==> src/rtl/pad_frame_ctrl.sv <==
// Frame sequencer ahead of the padding window generator: validates and holds
// frame config, gates pixels in, forces TLAST, counts windows to completion.
//
// Ports:
//   clk, rst_n                          clock, async active-low reset
//   i_desc_*, o_desc_ready              frame descriptor handshake
//   o_cfg_width/height/pad_en           generator config, held per frame
//   i_s_valid, i_s_last, o_s_ready      upstream pixel handshake
//   o_pad_valid, o_pad_tlast, i_pad_ready  generator input handshake
//   i_win_valid                         generator window strobe
//   o_busy, o_frame_done, o_err_*       status and one-cycle pulses
//   o_frame_cnt                         completed frame count
module pad_frame_ctrl #(
  parameter int MAX_IMG_WIDTH  = 1024,
  parameter int MAX_IMG_HEIGHT = 1024,
  parameter int TIMEOUT_CYCLES = 65535
) (
  input  logic        clk,
  input  logic        rst_n,
  input  logic        i_desc_valid,
  input  logic [15:0] i_desc_width,
  input  logic [15:0] i_desc_height,
  input  logic        i_desc_pad_en,
  output logic        o_desc_ready,
  output logic [15:0] o_cfg_width,
  output logic [15:0] o_cfg_height,
  output logic        o_cfg_pad_en,
  input  logic        i_s_valid,
  input  logic        i_s_last,
  output logic        o_s_ready,
  output logic        o_pad_valid,
  output logic        o_pad_tlast,
  input  logic        i_pad_ready,
  input  logic        i_win_valid,
  output logic        o_busy,
  output logic        o_frame_done,
  output logic        o_err_cfg,
  output logic        o_err_len,
  output logic        o_err_timeout,
  output logic [15:0] o_frame_cnt
);

  typedef enum logic [2:0] {
    IDLE,
    SETTLE,
    STREAM,
    DRAIN,
    DONE
  } state_t;

  localparam logic [15:0] MAX_W = 16'(MAX_IMG_WIDTH);
  localparam logic [15:0] MAX_H = 16'(MAX_IMG_HEIGHT);
  localparam logic [31:0] TMO   = 32'(TIMEOUT_CYCLES);

  state_t state, state_nx;

  logic        settle_q;
  logic [31:0] pix_cnt;
  logic [31:0] win_cnt;
  logic [31:0] wd_cnt;
  logic [31:0] total;
  logic [31:0] expected;

  logic [31:0] dim_w, dim_h;
  logic [31:0] win_nx;
  logic        in_str, in_drn;
  logic        accept, desc_ok, load;
  logic        beat, last_pix, end_beat;
  logic        done_win, wd_fire;

  assign dim_w  = {16'd0, i_desc_width};
  assign dim_h  = {16'd0, i_desc_height};
  assign in_str = (state == STREAM);
  assign in_drn = (state == DRAIN);

  assign accept  = (state == IDLE) && i_desc_valid;
  assign desc_ok = (i_desc_width >= 16'd3) &&
                   (i_desc_width <= MAX_W) &&
                   (i_desc_height >= 16'd3) &&
                   (i_desc_height <= MAX_H);
  assign load    = accept && desc_ok;

  assign beat     = in_str && i_s_valid && i_pad_ready;
  assign last_pix = (pix_cnt == total - 32'd1);
  assign end_beat = beat && (last_pix || i_s_last);

  // A window landing this cycle counts toward completion immediately.
  assign win_nx   = win_cnt + {31'd0, i_win_valid};
  assign done_win = (win_nx >= expected);
  assign wd_fire  = (wd_cnt >= TMO);

  always_ff @(posedge clk or negedge rst_n) begin
    if (!rst_n) begin
      state <= IDLE;
    end else begin
      state <= state_nx;
    end
  end

  always_comb begin
    state_nx = state;
    unique case (state)
      IDLE: begin
        if (load) state_nx = SETTLE;
      end
      SETTLE: begin
        if (settle_q) state_nx = STREAM;
      end
      STREAM: begin
        if (end_beat) state_nx = DRAIN;
      end
      DRAIN: begin
        if (done_win || wd_fire) state_nx = DONE;
      end
      DONE: begin
        state_nx = IDLE;
      end
      default: state_nx = IDLE;
    endcase
  end

  always_comb begin
    o_desc_ready = (state == IDLE);
    o_busy       = (state != IDLE);
    o_s_ready    = in_str && i_pad_ready;
    o_pad_valid  = in_str && i_s_valid;
    o_pad_tlast  = in_str && (last_pix || i_s_last);
  end

  always_ff @(posedge clk or negedge rst_n) begin
    if (!rst_n) begin
      o_cfg_width   <= '0;
      o_cfg_height  <= '0;
      o_cfg_pad_en  <= 1'b0;
      total         <= '0;
      expected      <= '0;
      settle_q      <= 1'b0;
      pix_cnt       <= '0;
      win_cnt       <= '0;
      wd_cnt        <= '0;
      o_frame_done  <= 1'b0;
      o_err_cfg     <= 1'b0;
      o_err_len     <= 1'b0;
      o_err_timeout <= 1'b0;
      o_frame_cnt   <= '0;
    end else begin
      settle_q      <= (state == SETTLE);
      o_err_cfg     <= accept && !desc_ok;
      // Mismatch either way: early TLAST or missing TLAST on the final pixel.
      o_err_len     <= beat && (last_pix != i_s_last);
      o_err_timeout <= in_drn && !done_win && wd_fire;
      o_frame_done  <= (state_nx == DONE);

      if (load) begin
        o_cfg_width  <= i_desc_width;
        o_cfg_height <= i_desc_height;
        o_cfg_pad_en <= i_desc_pad_en;
        total        <= dim_w * dim_h;
        expected     <= i_desc_pad_en ? dim_w * dim_h
                      : (dim_w - 32'd2) * (dim_h - 32'd2);
        pix_cnt      <= '0;
        win_cnt      <= '0;
      end else begin
        if (beat) pix_cnt <= pix_cnt + 32'd1;
        if ((in_str || in_drn) && i_win_valid) begin
          win_cnt <= win_cnt + 32'd1;
        end
      end

      if (in_drn && !i_win_valid) begin
        wd_cnt <= wd_cnt + 32'd1;
      end else begin
        wd_cnt <= '0;
      end

      if (state == DONE) o_frame_cnt <= o_frame_cnt + 16'd1;
    end
  end

endmodule

==> config.mk <==
export PLATFORM = ihp-sg13g2
export DESIGN_NAME = pad_frame_ctrl
export DESIGN_NICKNAME = d
export VERILOG_FILES = /design/src/rtl/pad_frame_ctrl.sv
export SDC_FILE = /design/constraint.sdc
export NUM_CORES = 1
export LEC_CHECK = 0
export BUFFER_PORTS_ARGS = -buffer_cell sg13g2_buf_1
export CAP_MARGIN = 15
export CORE_ASPECT_RATIO = 1.4
export CORE_MARGIN = 20
export CORE_UTILIZATION = 50
export DETAILED_ROUTE_END_ITERATION = 12
export GPL_ROUTABILITY_DRIVEN = 0
export PLACE_DENSITY_LB_ADDON = 0.15
export SYNTH_ARGS = -nofsm -noshare
export SYNTH_HDL_FRONTEND = slang
export SYNTH_SLANG_ARGS = --single-unit
==> constraint.sdc <==
create_clock -name clk -period 6.2 [get_ports clk]
set_clock_uncertainty 0.15 [all_clocks]
set_input_delay 0 -clock clk [delete_from_list [all_inputs] [get_ports clk]]
set_output_delay 0 -clock clk [all_outputs]
set_load 0.05 [all_outputs]
# Word-level counts from Yosys, hierarchy flattened
# Index checks and enable logic that the tools add are counted.
[word_totals]
register_bits = 217
inputBits = 40
output_inout_bits = 58
word_cells = 75
[op_classes]
addsub = 8
mul = 2
order_cmp = 6
n_eq_ne = 7
mux = 11
n_reduce_logical = 26
[ops]
columns = ["op", "n"]
rows = [
  ["$mux 32", 6],
  ["$add 32x1->32 const B", 3],
  ["$sub 16x2->17 const B", 2],
  ["$add 32x1->32", 1],
  ["$eq 32x32->1", 1],
  ["$ge 16x2->1 const B", 2],
  ["$ge 32x16->1 const B", 1],
  ["$ge 32x32->1", 1],
  ["$le 16x11->1 const B", 2],
  ["$mul 16x16->32", 1],
  ["$mul 17x17->32", 1],
  ["$sub 32x1->32 const B", 1],
  ["$add 16x1->16 const B", 1],
  ["$logic_and 1x1->1", 16],
  ["$mux 3", 4],
  ["$pmux 3 s4", 1],
  ["$eq 3x2->1 const B", 2],
  ["$eq 3x3->1 const B", 2],
  ["$reduce_bool 2->1", 2],
  ["$eq 3x1->1 const B", 1],
  ["$logic_not 1->1", 3],
  ["$logic_not 3->1", 1],
  ["$logic_or 1x1->1", 3],
  ["$reduce_bool 3->1", 1],
  ["$ne 1x1->1", 1],
]

# Longest topological paths before layout
# Gate-level depths: netlist of run 1.
[logic_depth]
ltp_word = 8
mapped_depth = 32
mapped_depth_nobuf = 23

# Worst setup path after synthesis of run 1
# OpenSTA, ideal clock, no wires.
[synth_timing]
path_kind = "register to output"
from = "register total[0]"
to = "output port o_pad_tlast"
arrival_time_ns = 3.387
setup_slack_ns = 2.663
path_stages_with_launch = 27
cell_sequence = "dfrbpq_1 buf_4 or4_1 buf_2 nor4_2 nand3_1 or2_1 buf_4 nor4_2 nor2b_2 and2_1 buf_2 nand2_2 nor4_2 inv_1 nor3_1 nor2b_1 nand2b_2 nor3_1 nand2b_2 nor3_2 xnor2_1 a21o_1 a22oi_1 nor4_1 nor2_1 nor2b_1"
[synth_via]
elab_chain_len = 4
[synth_lines]
columns = ["item", "line", "source"]
rows = [
  ["from (decl)", "61", "logic [31:0] total;"],
  ["from (signal assigned)", "158", "total <= dim_w * dim_h;"],
  ["$sub 32x1->32", "84", "assign last_pix = (pix_cnt == total - 32'd1);"],
  ["$eq 32x32->1", "84", ""],
  ["$logic_or 1x1->1", "127", "o_pad_tlast = in_str && (last_pix || i_s_last);"],
  ["$logic_and 1x1->1", "127", ""],
  ["to (decl)", "32", "output logic o_pad_tlast,"],
]
# No other way between the ends.

# Worst setup path in the final report of run 1
[layout_timing]
from = "input port i_desc_width[10]"
to = "register expected[17]"
[layout_via]
elab_chain_len = 5
[layout_lines]
columns = ["item", "line", "source"]
rows = [
  ["from (decl)", "21", "input logic [15:0] i_desc_width,"],
  ["parallel branches: the longest is 5 deep, another holds $mul 17x17->32", "--", ""],
  ["to (signal assigned)", "159", "expected <= i_desc_pad_en ? dim_w * dim_h"],
  ["to (decl)", "62", "logic [31:0] expected;"],
]
# Several ways; the timed one is not identified.
# A chain may end at the register's enable or synchronous reset.

==> results.md, run 1 <==
- Status: finished, final reports clean
- Metal3 WL post-DR: 53500 um
- Hold Crit Class: input port to flip-flop
- Post_cts resized: 0
- Initial DRC Count: 2486
- Worst path bufs/invs: 4
- CTS Hold Bufs: 8
- CTS Sinks: 215
- Fmax: 211 MHz
- Int Pwr: 4.80 mW
- Top cell type by total area after synthesis: dfrbpq_1
- Clock transition at path regs: 0.03 ns
- Area grow syn2layout: -1.05%
- Syn Area/Cell: 11.9 um^2
- Crit end category: flip-flop
- Yosys top cell area share: a little under a fifth
- Most numerous cell in the Yosys netlist: nand2_1
- Power share of the clock group: approximately 14%
- Max-fanout violation count: 0
- First-pass GRT wire length: 210000 um
- Drt wl/cell: 30.1 um
- Crit-path max FO: 8
- WP data arrival: between 4 and 5 ns
- Ys flop type: dfrbpq_1
- Sequential share of power: 21.4%
- Worst-skew pair later-pin latency: about 0.27 ns
- Syn nets: about 4800
- Post-synthesis sequential area ratio: 18.7%
- DRC errors left: 0
- Tap Cells: 0
- Site Rows: 104
- Largest net degree at the start of global routing: 9
- Final Cycle Share: 76.3%
- Slowest stage delay, CP: 0.50 ns
- Die X: 323 um
- First-pass detailed-route iteration total: 5
- Slew HR: roughly 73%
- Longest Clk Path Bufs: 3
- Total core area: 0.111 mm^2
- Final Hold Violating Endpoints: 0
- TritonCTS buffer count: 32
- Gr usage total: 12.8%
- Commonest cells post-synth: nand2_1 (614), xnor2_1 (570), nor2_1 (491)
- Synth top area cells: dfrbpq_1 (19%), xnor2_1 (15%), nand2_1 (7.9%)
- Count of different cell masters after synthesis: 41
- Minimum clock period: 4.73 ns
- Cell count after synthesis: between 4000 and 5000
- CP max stage cell: xnor2_1
- Vias: ~32000
- Final slew viol count: 0
- Worst-margin pin slew: about 0.68 ns
- Die area: between 0.1 and 0.15 mm^2
- Post-layout power: between 8 and 9 mW
- Yosys reg bits: 215
- # nets final: 4720
- Cell mode on critical path: xnor2_1
- Cell family with most CP delay: compound AO/OA/AOI/OAI gates
- Net Sw Frac: around 45%
- Number of buffers inserted by port buffering: 97
- Post-Route WL: 141000 um
- Post-CTS setup buffer count: 0
- Setup total negative slack: 0 ns
- Area of the multi-input gates: 0.0397 mm^2
- WS Path Type: input port to flip-flop
- # fillers: 6966
- Startpoint types: input port
- Net Sw Power: 3.96 mW
- Synth Cell Area: 0.0563 mm^2
- Warnings, synthesis: 1
- Chip height: 437 um
- # IOs: 98
- Final setup fails: 0
- Initial antenna violation count: 2
- Share of cells above drive strength 1: 2.01%
- Wire length on Metal2: about 68000 um
- Post-DRT Antenna Nets: 0
- Post-DP HPWL: 118000 um
- FF/Latch Area: about 0.011 mm^2
- CTS tree: built
- Via density per instance: 6.80
- CP required: 6.19 ns
- WL Metal4: between 15000 and 20000 um
- Power Density: between 150 and 200 mW/mm^2
- Vias in the first global route: ~29000
- CTS root buffer: buf_16
- H-tree depth: 2
- Starting Density: between 50% and 60%
- LEAKAGE: between 3000 and 4000 nW
- Max Cap Viol: 0
- Unrepaired setup endpoints after global routing: false
- Combinational share of power: 64.8%
- Peak supply drop: 13.2 mV
- Grt total ovfl: 0
-- through the flow --
step                std cells  instance area [um^2]  util, %  hold WS (ns)  setup WS, ns
detailed placement       4638                 54000     48.5        0.0324          1.44
global placement         4638                 54000     48.5        0.0225          1.48
floorplan                4744                 56300        -       -0.0624          2.66
finish                   4682                 55700     50.0        0.0666          1.47
global route             4682                 55700     50.0        0.0704          1.17
CTS                      4680                 55600     50.0        0.0104          1.62
-- layout make-up --
type	instances	area share, %
Multi-Input combinational cell	3868	71.3
Sequential cell	215	18.9
Timing Repair Buffer	437	5.84
Clock buffer	33	2.69
Inverter	126	1.25
Antenna cell	2	0.0196
Clock inverter	1	0.00978
-- path summary, 6_finish.rpt --
check | startpoint | end | slack (ns) | cells after the start
worst min register to register | o_cfg_width[13] | o_cfg_width[13] | 0.12 | 1
min in group asynchronous | rst_n | total[22] | 0.23 | 2
worst min-delay path | i_s_valid | state[0] | 0.07 | 5
worst max-delay path | i_desc_width[10] | expected[17] | 1.47 | 25
max in group asynchronous | rst_n | expected[19] | 4.20 | 8
worst max register to register | total[1] | o_err_len | 2.00 | 23
-- routing by layer --
layer / vias to the layer above / track usage [%] / part of all wire [%]
Metal5: - / 0.166 / 0.27
Metal4: 56 / 3.46 / 14
Metal3: 1572 / 17.2 / 38
Metal2: 14500 / 32.0 / 48
Metal1: 15700 / - / -
-- kinds of logic (layout without fill, tap and decap cells) --
kind of cell	count (synthesis)	after routing	synth area share (%)
other	0	2	0
AOI/OAI and AO/OA	1029	1029	18.3
muxes	63	63	2.03
DFF	215	215	18.7
and+or+nand+nor	2004	2004	30.3
xor gates and xnor gates	772	772	19.9
buffers and inverters	661	597	10.8
-- registers in the layout (all words and copies together), names as in the netlist, 2 cells and up --
name          count
win_cnt          32
pix_cnt          32
expected         31
total            32
o_frame_cnt      16
o_cfg_height     16
wd_cnt           32
state             2
o_cfg_width      16
-- power groups by stage --
| stage | Clock, mW | Sequential (mW) | Combinational, mW |
|---|---|---|---|
| 3_3_place_gp | 0 | 1.89 | 5.65 |
| 2_1_floorplan | 0 | 1.89 | 4.33 |
| 4_1_cts | 1.22 | 1.88 | 5.72 |
| 5_1_grt | 1.27 | 1.88 | 6.29 |
| 6_report | 1.20 | 1.88 | 5.68 |
| 3_5_place_dp | 0 | 1.89 | 5.70 |
-- placed cells by master, fill, tap and decap left out, drive strengths merged --
| cell type | count |
|---|---|
| nand2 | 620 |
| xnor2 | 570 |
| nor2 | 500 |
| o21ai | 463 |
| buf | 462 |
| a21oi | 311 |
| dfrbpq | 215 |
| xor2 | 202 |
| and2 | 173 |
| nand3 | 137 |
| inv | 127 |
| nor3 | 97 |
| nand2b | 96 |
| a22oi | 91 |
| a21o | 89 |
| or2 | 88 |
| nor2b | 76 |
| a221oi | 75 |
| nand4 | 68 |
| mux2 | 63 |
| nor4 | 49 |
| and3 | 31 |
| or3 | 22 |
| nand3b | 20 |
| or4 | 15 |
| and4 | 12 |
| dlygate4sd3 | 8 |
| antennanp | 2 |
-- worst reg2reg max path, delay by kind of cell, from the launching register on --
kind / cells / stage delay (ns)
simple gates: 17 / 2.81
buf+inv: 2 / 0.44
xor+xnor: 2 / 0.27
flops: 1 / 0.23
compound gates: 2 / 0.18
No activity file was read; power rests on OpenSTA's default activity.
==> run 2, diff against run 1 <==
- clock period: 6.2 -> 4.3 ns (I/O delays scaled with it)
==> results.md, run 2 (synthesis gave the netlist of run 1 again) <==
- Status: finished, final reports clean
- Initial DRC Count: 2460
- Longest Clk Path Bufs: 3
- Crit end category: flip-flop
- Most frequent cells in the layout: nand2_1 (614), buf_1 (581), xnor2_1 (570)
- Post-DP HPWL: 121000 um
- Crit-path max FO: 8
- Reg2reg end: o_err_len
- Dpl ws: -0.0301 ns
- Die area: 0.141 mm^2
- Final Cycle Share: 94.9%
- Tap Cells: 0
- Wire length on Metal2: 69800 um
- Setup slack after layout: roughly 0.22 ns
- FF-to-FF Start: total[1]
- Area grow syn2layout: 2.33%
- WP data arrival: 4.07 ns
- Worst-skew pair later-pin latency: 0.27 ns
- Hold WS: 0.0642 ns
- WHS Path Cells: 3
- Hold Path Sink: o_cfg_height[2]
- Unrepaired setup endpoints after global routing: false
- DRC errors left: 0
- CTS Sinks: 215
- Vias: 32400
- Slew HR: 77.1%
- Startpoint types: input port
- CP max stage cell: xnor2_1
- Chip height: 437 um
- TritonCTS buffer count: 32
- Grt total ovfl: 0
- Hold Crit Class: input port to flip-flop
- Share of cells above drive strength 1: approximately 3.6%
- WS Path Type: input port to flip-flop
- CP required: 4.29 ns
- Final slew viol count: 0
- First-pass detailed-route iteration total: 5
- Post-DRT Antenna Nets: 0
- Initial antenna violation count: 0
- First-pass GRT wire length: around 210000 um
- Reg2Reg Depth: 23
- Peak supply drop: between 60 and 70 mV
- Via density per instance: between 6 and 7
- Clock transition at path regs: 0.03 ns
- H-tree depth: 2
- Number of buffers inserted by port buffering: 97
- # nets final: ~4900
- LEAKAGE: around 3600 nW
- Site Rows: 104
- # IOs: 98
- Power Density: between 200 and 250 mW/mm^2
- HP Start: i_desc_height[2]
- Post-Route WL: ~140000 um
- Cell family with most CP delay: compound AO/OA/AOI/OAI gates
- Gr usage total: about an eighth
- Final setup fails: 0
- Total core area: 0.111 mm^2
- CTS tree: built
- Minimum clock period: 4.08 ns
- Slowest stage delay, CP: 0.26 ns
- Drt wl/cell: 29.2 um
- WP depth: 27
- Worst-margin pin slew: ~0.57 ns
- Vias in the first global route: 30000
- Commonest non-fill, non-tap cell in the layout: nand2_1
- WL Metal4: 17900 um
- Final Hold Violating Endpoints: 0
- Reg2Reg Setup Slack: 0.38 ns
- Fmax: 245 MHz
- Metal3 WL post-DR: 55200 um
- Max Cap Viol: 0
- Diodes inserted: 0
- Starting Density: 50.5%
- Max-fanout violation count: 0
- Setup total negative slack: 0 ns
- Worst path bufs/invs: 5
- CTS root buffer: buf_16
- Largest net degree at the start of global routing: 9
- Die X: between 300 and 400 um
-- run 2: cell count changes in the layout (fill, tap and decap cells not counted), moves of 2 or more --
cell | previous run | this run
buf_2 | 2 | 65
buf_1 | 427 | 581
nor3_2 | 7 | 9
antennanp | 2 | 0
buf_4 | 0 | 10
nor3_1 | 90 | 88
nor4_2 | 11 | 14
buf_8 | 0 | 2
nor4_1 | 38 | 35
-- run 2: per-layer routing --
metal	share of wire (%)	global-route usage [%]	up-vias
Metal1	-	-	16100
Metal5	0.29	0.0342	-
Metal2	49	32.7	14700
Metal3	38	17.9	1581
Metal4	13	2.79	53
-- run 2: worst reg2reg max path: stages (launching register included) --
cell and delay [ns]:
dfrbpq_1 0.23, or4_1 0.27, nor4_2 0.19, nand3_1 0.16
or2_1 0.18, nor4_2 0.12, nor2b_2 0.16, and2_1 0.15
nand2_2 0.09, nor4_2 0.18, inv_1 0.08, nor3_2 0.11
nor2b_1 0.17, nand2b_2 0.11, nor3_2 0.13, nand2b_2 0.10
nor3_2 0.12, xnor2_1 0.12, a21o_1 0.12, a22oi_1 0.08
nor4_2 0.23, xnor2_1 0.14, nor2_1 0.05, dlygate4sd3_1 0.38
-- run 2: power breakdown --
| group | switching [mW] | internal [mW] |
|---|---|---|
| Combinational | 5.26 | 3.50 |
| Sequential | 0.00829 | 2.70 |
| Clock | 0.600 | 1.12 |
-- run 2: area by class of cell --
cell class,instances,area [um^2]
clock buffers,33,1500
clock inverters,1,5.44
fillers,6905,53800
inverters,126,695
multi-input cells,3868,39700
flip-flops and latches,215,10500
repair buffers,665,5110
-- run 2: per-stage QoR --
stage	power, mW	area [um^2]	util [%]	std cells
after floorplan	8.98	56300	-	4744
after global placement	11.4	55800	50.2	4861
after detailed placement	11.5	55800	50.2	4861
after CTS	13.2	57500	51.6	4902
after global routing	14.1	57600	51.7	4908
final	13.2	57600	51.7	4908
-- run 2: repair_timing --
item | in CTS | in global routing
endpoints found under the hold margin | 15 | 0
setup buffers | 0 | 6
hold buffers | 7 | 0
endpoints found under the setup margin | 0 | 9
gates resized for setup | 0 | 11
-- run 2: worst max-delay path by stage --
stage / startpoint / to / slack (ns)
detailed placement: i_desc_width[2] / expected[18] / -0.03
finish: i_desc_height[1] / expected[18] / 0.22
CTS: total[1] / o_pad_tlast / 0.02
global route: i_desc_height[4] / expected[20] / 0.009
global placement: i_desc_width[1] / expected[17] / 0.004
floorplan: total[0] / o_pad_tlast / 0.76
==> run 3, diff against run 2 <==
- ABC_AREA: not set -> 1
- CORE_MARGIN: 20 -> 17
==> results.md, run 3 <==
- # nets final: 4426
- Crit end category: primary output
- Initial DRC Count: 1388
- Fmax: 245 MHz
- FF-to-FF Start: total[1]
- WP data arrival: 3.94 ns
- Worst-skew pair later-pin latency: 0.27 ns
- HP Start: i_desc_pad_en
- Commonest non-fill, non-tap cell in the layout: nand2_1
- Warnings, synthesis: 1
- Post-synthesis sequential area ratio: 22.3%
- Hold Path Sink: expected[12]
- Startpoint types: flip-flop
- Synth top area cells: dfrbpq_1 (22%), xnor2_1 (13%), nand2_1 (12%)
- FF/Latch Area: 0.0105 mm^2
- Max Cap Viol: 0
- WHS Path Cells: 4
- Tap Cells: 0
- Cell mode on critical path: buf_1
- Slowest stage delay, CP: roughly 0.25 ns
- Max-fanout violation count: 0
- Initial antenna violation count: 0
- First-pass detailed-route iteration total: 5
- Via density per instance: 5.75
- Diodes inserted: 0
- Vias in the first global route: between 20000 and 25000
- Area grow syn2layout: 5.04%
- # IOs: 98
- Site Rows: 95
- Post-DP HPWL: 82800 um
- Commonest cells post-synth: nand2_1 (776), nor2_1 (505), inv_1 (448)
- Ys flop type: dfrbpq_1
- Crit. Startpoint: total[1]
- Cell family with most CP delay: simple AND/OR/NAND/NOR gates
- First-pass GRT wire length: roughly 150000 um
- WL Metal4: ~6000 um
- Count of different cell masters after synthesis: 38
- # fillers: 5784
- Longest Clk Path Bufs: 3
- Clock transition at path regs: around 0.030 ns
- Status: finished, final reports clean
- CP required: 4.15 ns
- Peak supply drop: 14.6 mV
- Final Hold Violating Endpoints: 0
- Final slew viol count: 0
- Post-DRT Antenna Nets: 0
- Crit-path max FO: 4
- Total core area: 0.0931 mm^2
- Vias: 25200
- CP max stage cell: nand4_1
- H-tree depth: 2
- CTS root buffer: buf_16
- Combinational share of power: 62.1%
- Net Sw Power: 4.94 mW
- Grt total ovfl: 0
- Share of cells above drive strength 1: 6.86%
- Worst-margin pin slew: 0.568 ns
- Hold Crit Class: input port to flip-flop
- Drt wl/cell: 22.4 um
- Final Cycle Share: 95.0%
- Gr usage total: 10.8%
- Minimum clock period: just over 4 ns
- Reg2Reg Setup Slack: 0.43 ns
- Die X: 294 um
- Final setup fails: 0
- Most frequent cells in the layout: nand2_1 (771), nor2_1 (494), inv_1 (449)
- LEAKAGE: 2870 nW
- Yosys top cell area share: approximately 22%
- Net Sw Frac: between 40% and 50%
- Int Pwr: around 6.7 mW
- Number of buffers inserted by port buffering: 97
- Largest net degree at the start of global routing: 9
- Syn Area/Cell: 11.3 um^2
- Syn nets: 4218
- Sequential share of power: between 20% and 30%
- WS Path Type: flip-flop to primary output
- Metal3 WL post-DR: 39000 um
- Area of the multi-input gates: between 0.03 and 0.04 mm^2
- Wire length on Metal2: 53000 um
- Synth Cell Area: between 0.04 and 0.05 mm^2
- Reg2reg end: o_err_len
- Hold WS: 0.0416 ns
- DRC errors left: 0
- Yosys reg bits: 215
- Setup total negative slack: 0 ns
- TritonCTS buffer count: 32
- Cell count after synthesis: between 4000 and 5000
- CTS tree: built
- Starting Density: 50.8%
- Reg2Reg Depth: 35
- Chip height: ~400 um
- Power Density: 234 mW/mm^2
- Power share of the clock group: 14.8%
- CTS Sinks: 215
- Worst path bufs/invs: 18
- Most numerous cell in the Yosys netlist: nand2_1
- Die area: 0.117 mm^2
- Post-Route WL: 98200 um
- Top cell type by total area after synthesis: dfrbpq_1
- Slew HR: between 70 and 80%
==> run 3: worst max-delay path by stage <==
stage	to	slack [ns]	cells after the start
2_1_floorplan	o_err_len	0.66	45
3_3_place_gp	o_pad_tlast	0.26	44
3_5_place_dp	o_pad_tlast	0.23	44
4_1_cts	o_pad_tlast	0.02	45
5_1_grt	o_pad_tlast	-0.20	35
6_report	o_pad_tlast	0.21	35
==> run 3: worst min-delay path: stages <==
cell	delay (ns)
buf_1	0.14
a21oi_1	0.06
o21ai_1	0.12
a22oi_1	0.08
==> run 3: layer usage <==
metal   share of wire [%]  global-route usage [%]
Metal2                 54                    27.1
Metal3                 40                    16.1
Metal4                6.2                   0.881
Metal5              0.043                       0
==> run 3: kinds of logic (layout without fill, tap and decap cells) <==
family / Yosys count / in the layout / synth area share [%]
AND/OR/NAND/NOR: 2090 / 2090 / 36.2
buffers and inverters: 700 / 908 / 10.8
XOR/XNOR: 670 / 670 / 20.6
AO/OA/AOI/OAI: 498 / 498 / 10.0
flip-flops: 215 / 215 / 22.3
multiplexers: 5 / 5 / 0.196
==> run 3: metrics by stage <==
step | instances | util [%] | power (mW) | area, um^2 | worst slack (ns)
after global placement | 4298 | 51.0 | 9.72 | 47400 | 0.261
after floorplan | 4178 | - | 8.14 | 47300 | 0.659
after detailed placement | 4298 | 51.0 | 9.82 | 47400 | 0.233
final | 4386 | 53.4 | 11.6 | 49700 | 0.213
after CTS | 4347 | 52.8 | 11.6 | 49200 | 0.0180
after global routing | 4386 | 53.4 | 12.6 | 49700 | -0.196
==> run 3: repair_timing <==
item | 4_1_cts | 5_1_grt
pin swaps | 0 | 45
endpoints found under the setup margin | 1 | 13
setup buffers | 0 | 44
endpoints found under the hold margin | 21 | 0
gates resized for setup | 2 | 41
hold buffers | 15 | 0
==> run 3: final cells by class <==
cell class,instances,area share [%]
flip-flops and latches,215,21.2
inverters,504,5.86
multi-input cells,3263,64.0
clock inverters,1,0.0110
repair buffers,370,5.93
clock buffers,33,3.01
==> run 3: power by group through the flow <==
stage | Sequential (mW) | Combinational, mW | Clock [mW]
floorplan | 2.70 | 5.44 | 0
global placement | 2.70 | 7.02 | 0
detailed placement | 2.70 | 7.11 | 0
CTS | 2.68 | 7.14 | 1.74
global route | 2.68 | 8.07 | 1.82
finish | 2.68 | 7.22 | 1.73
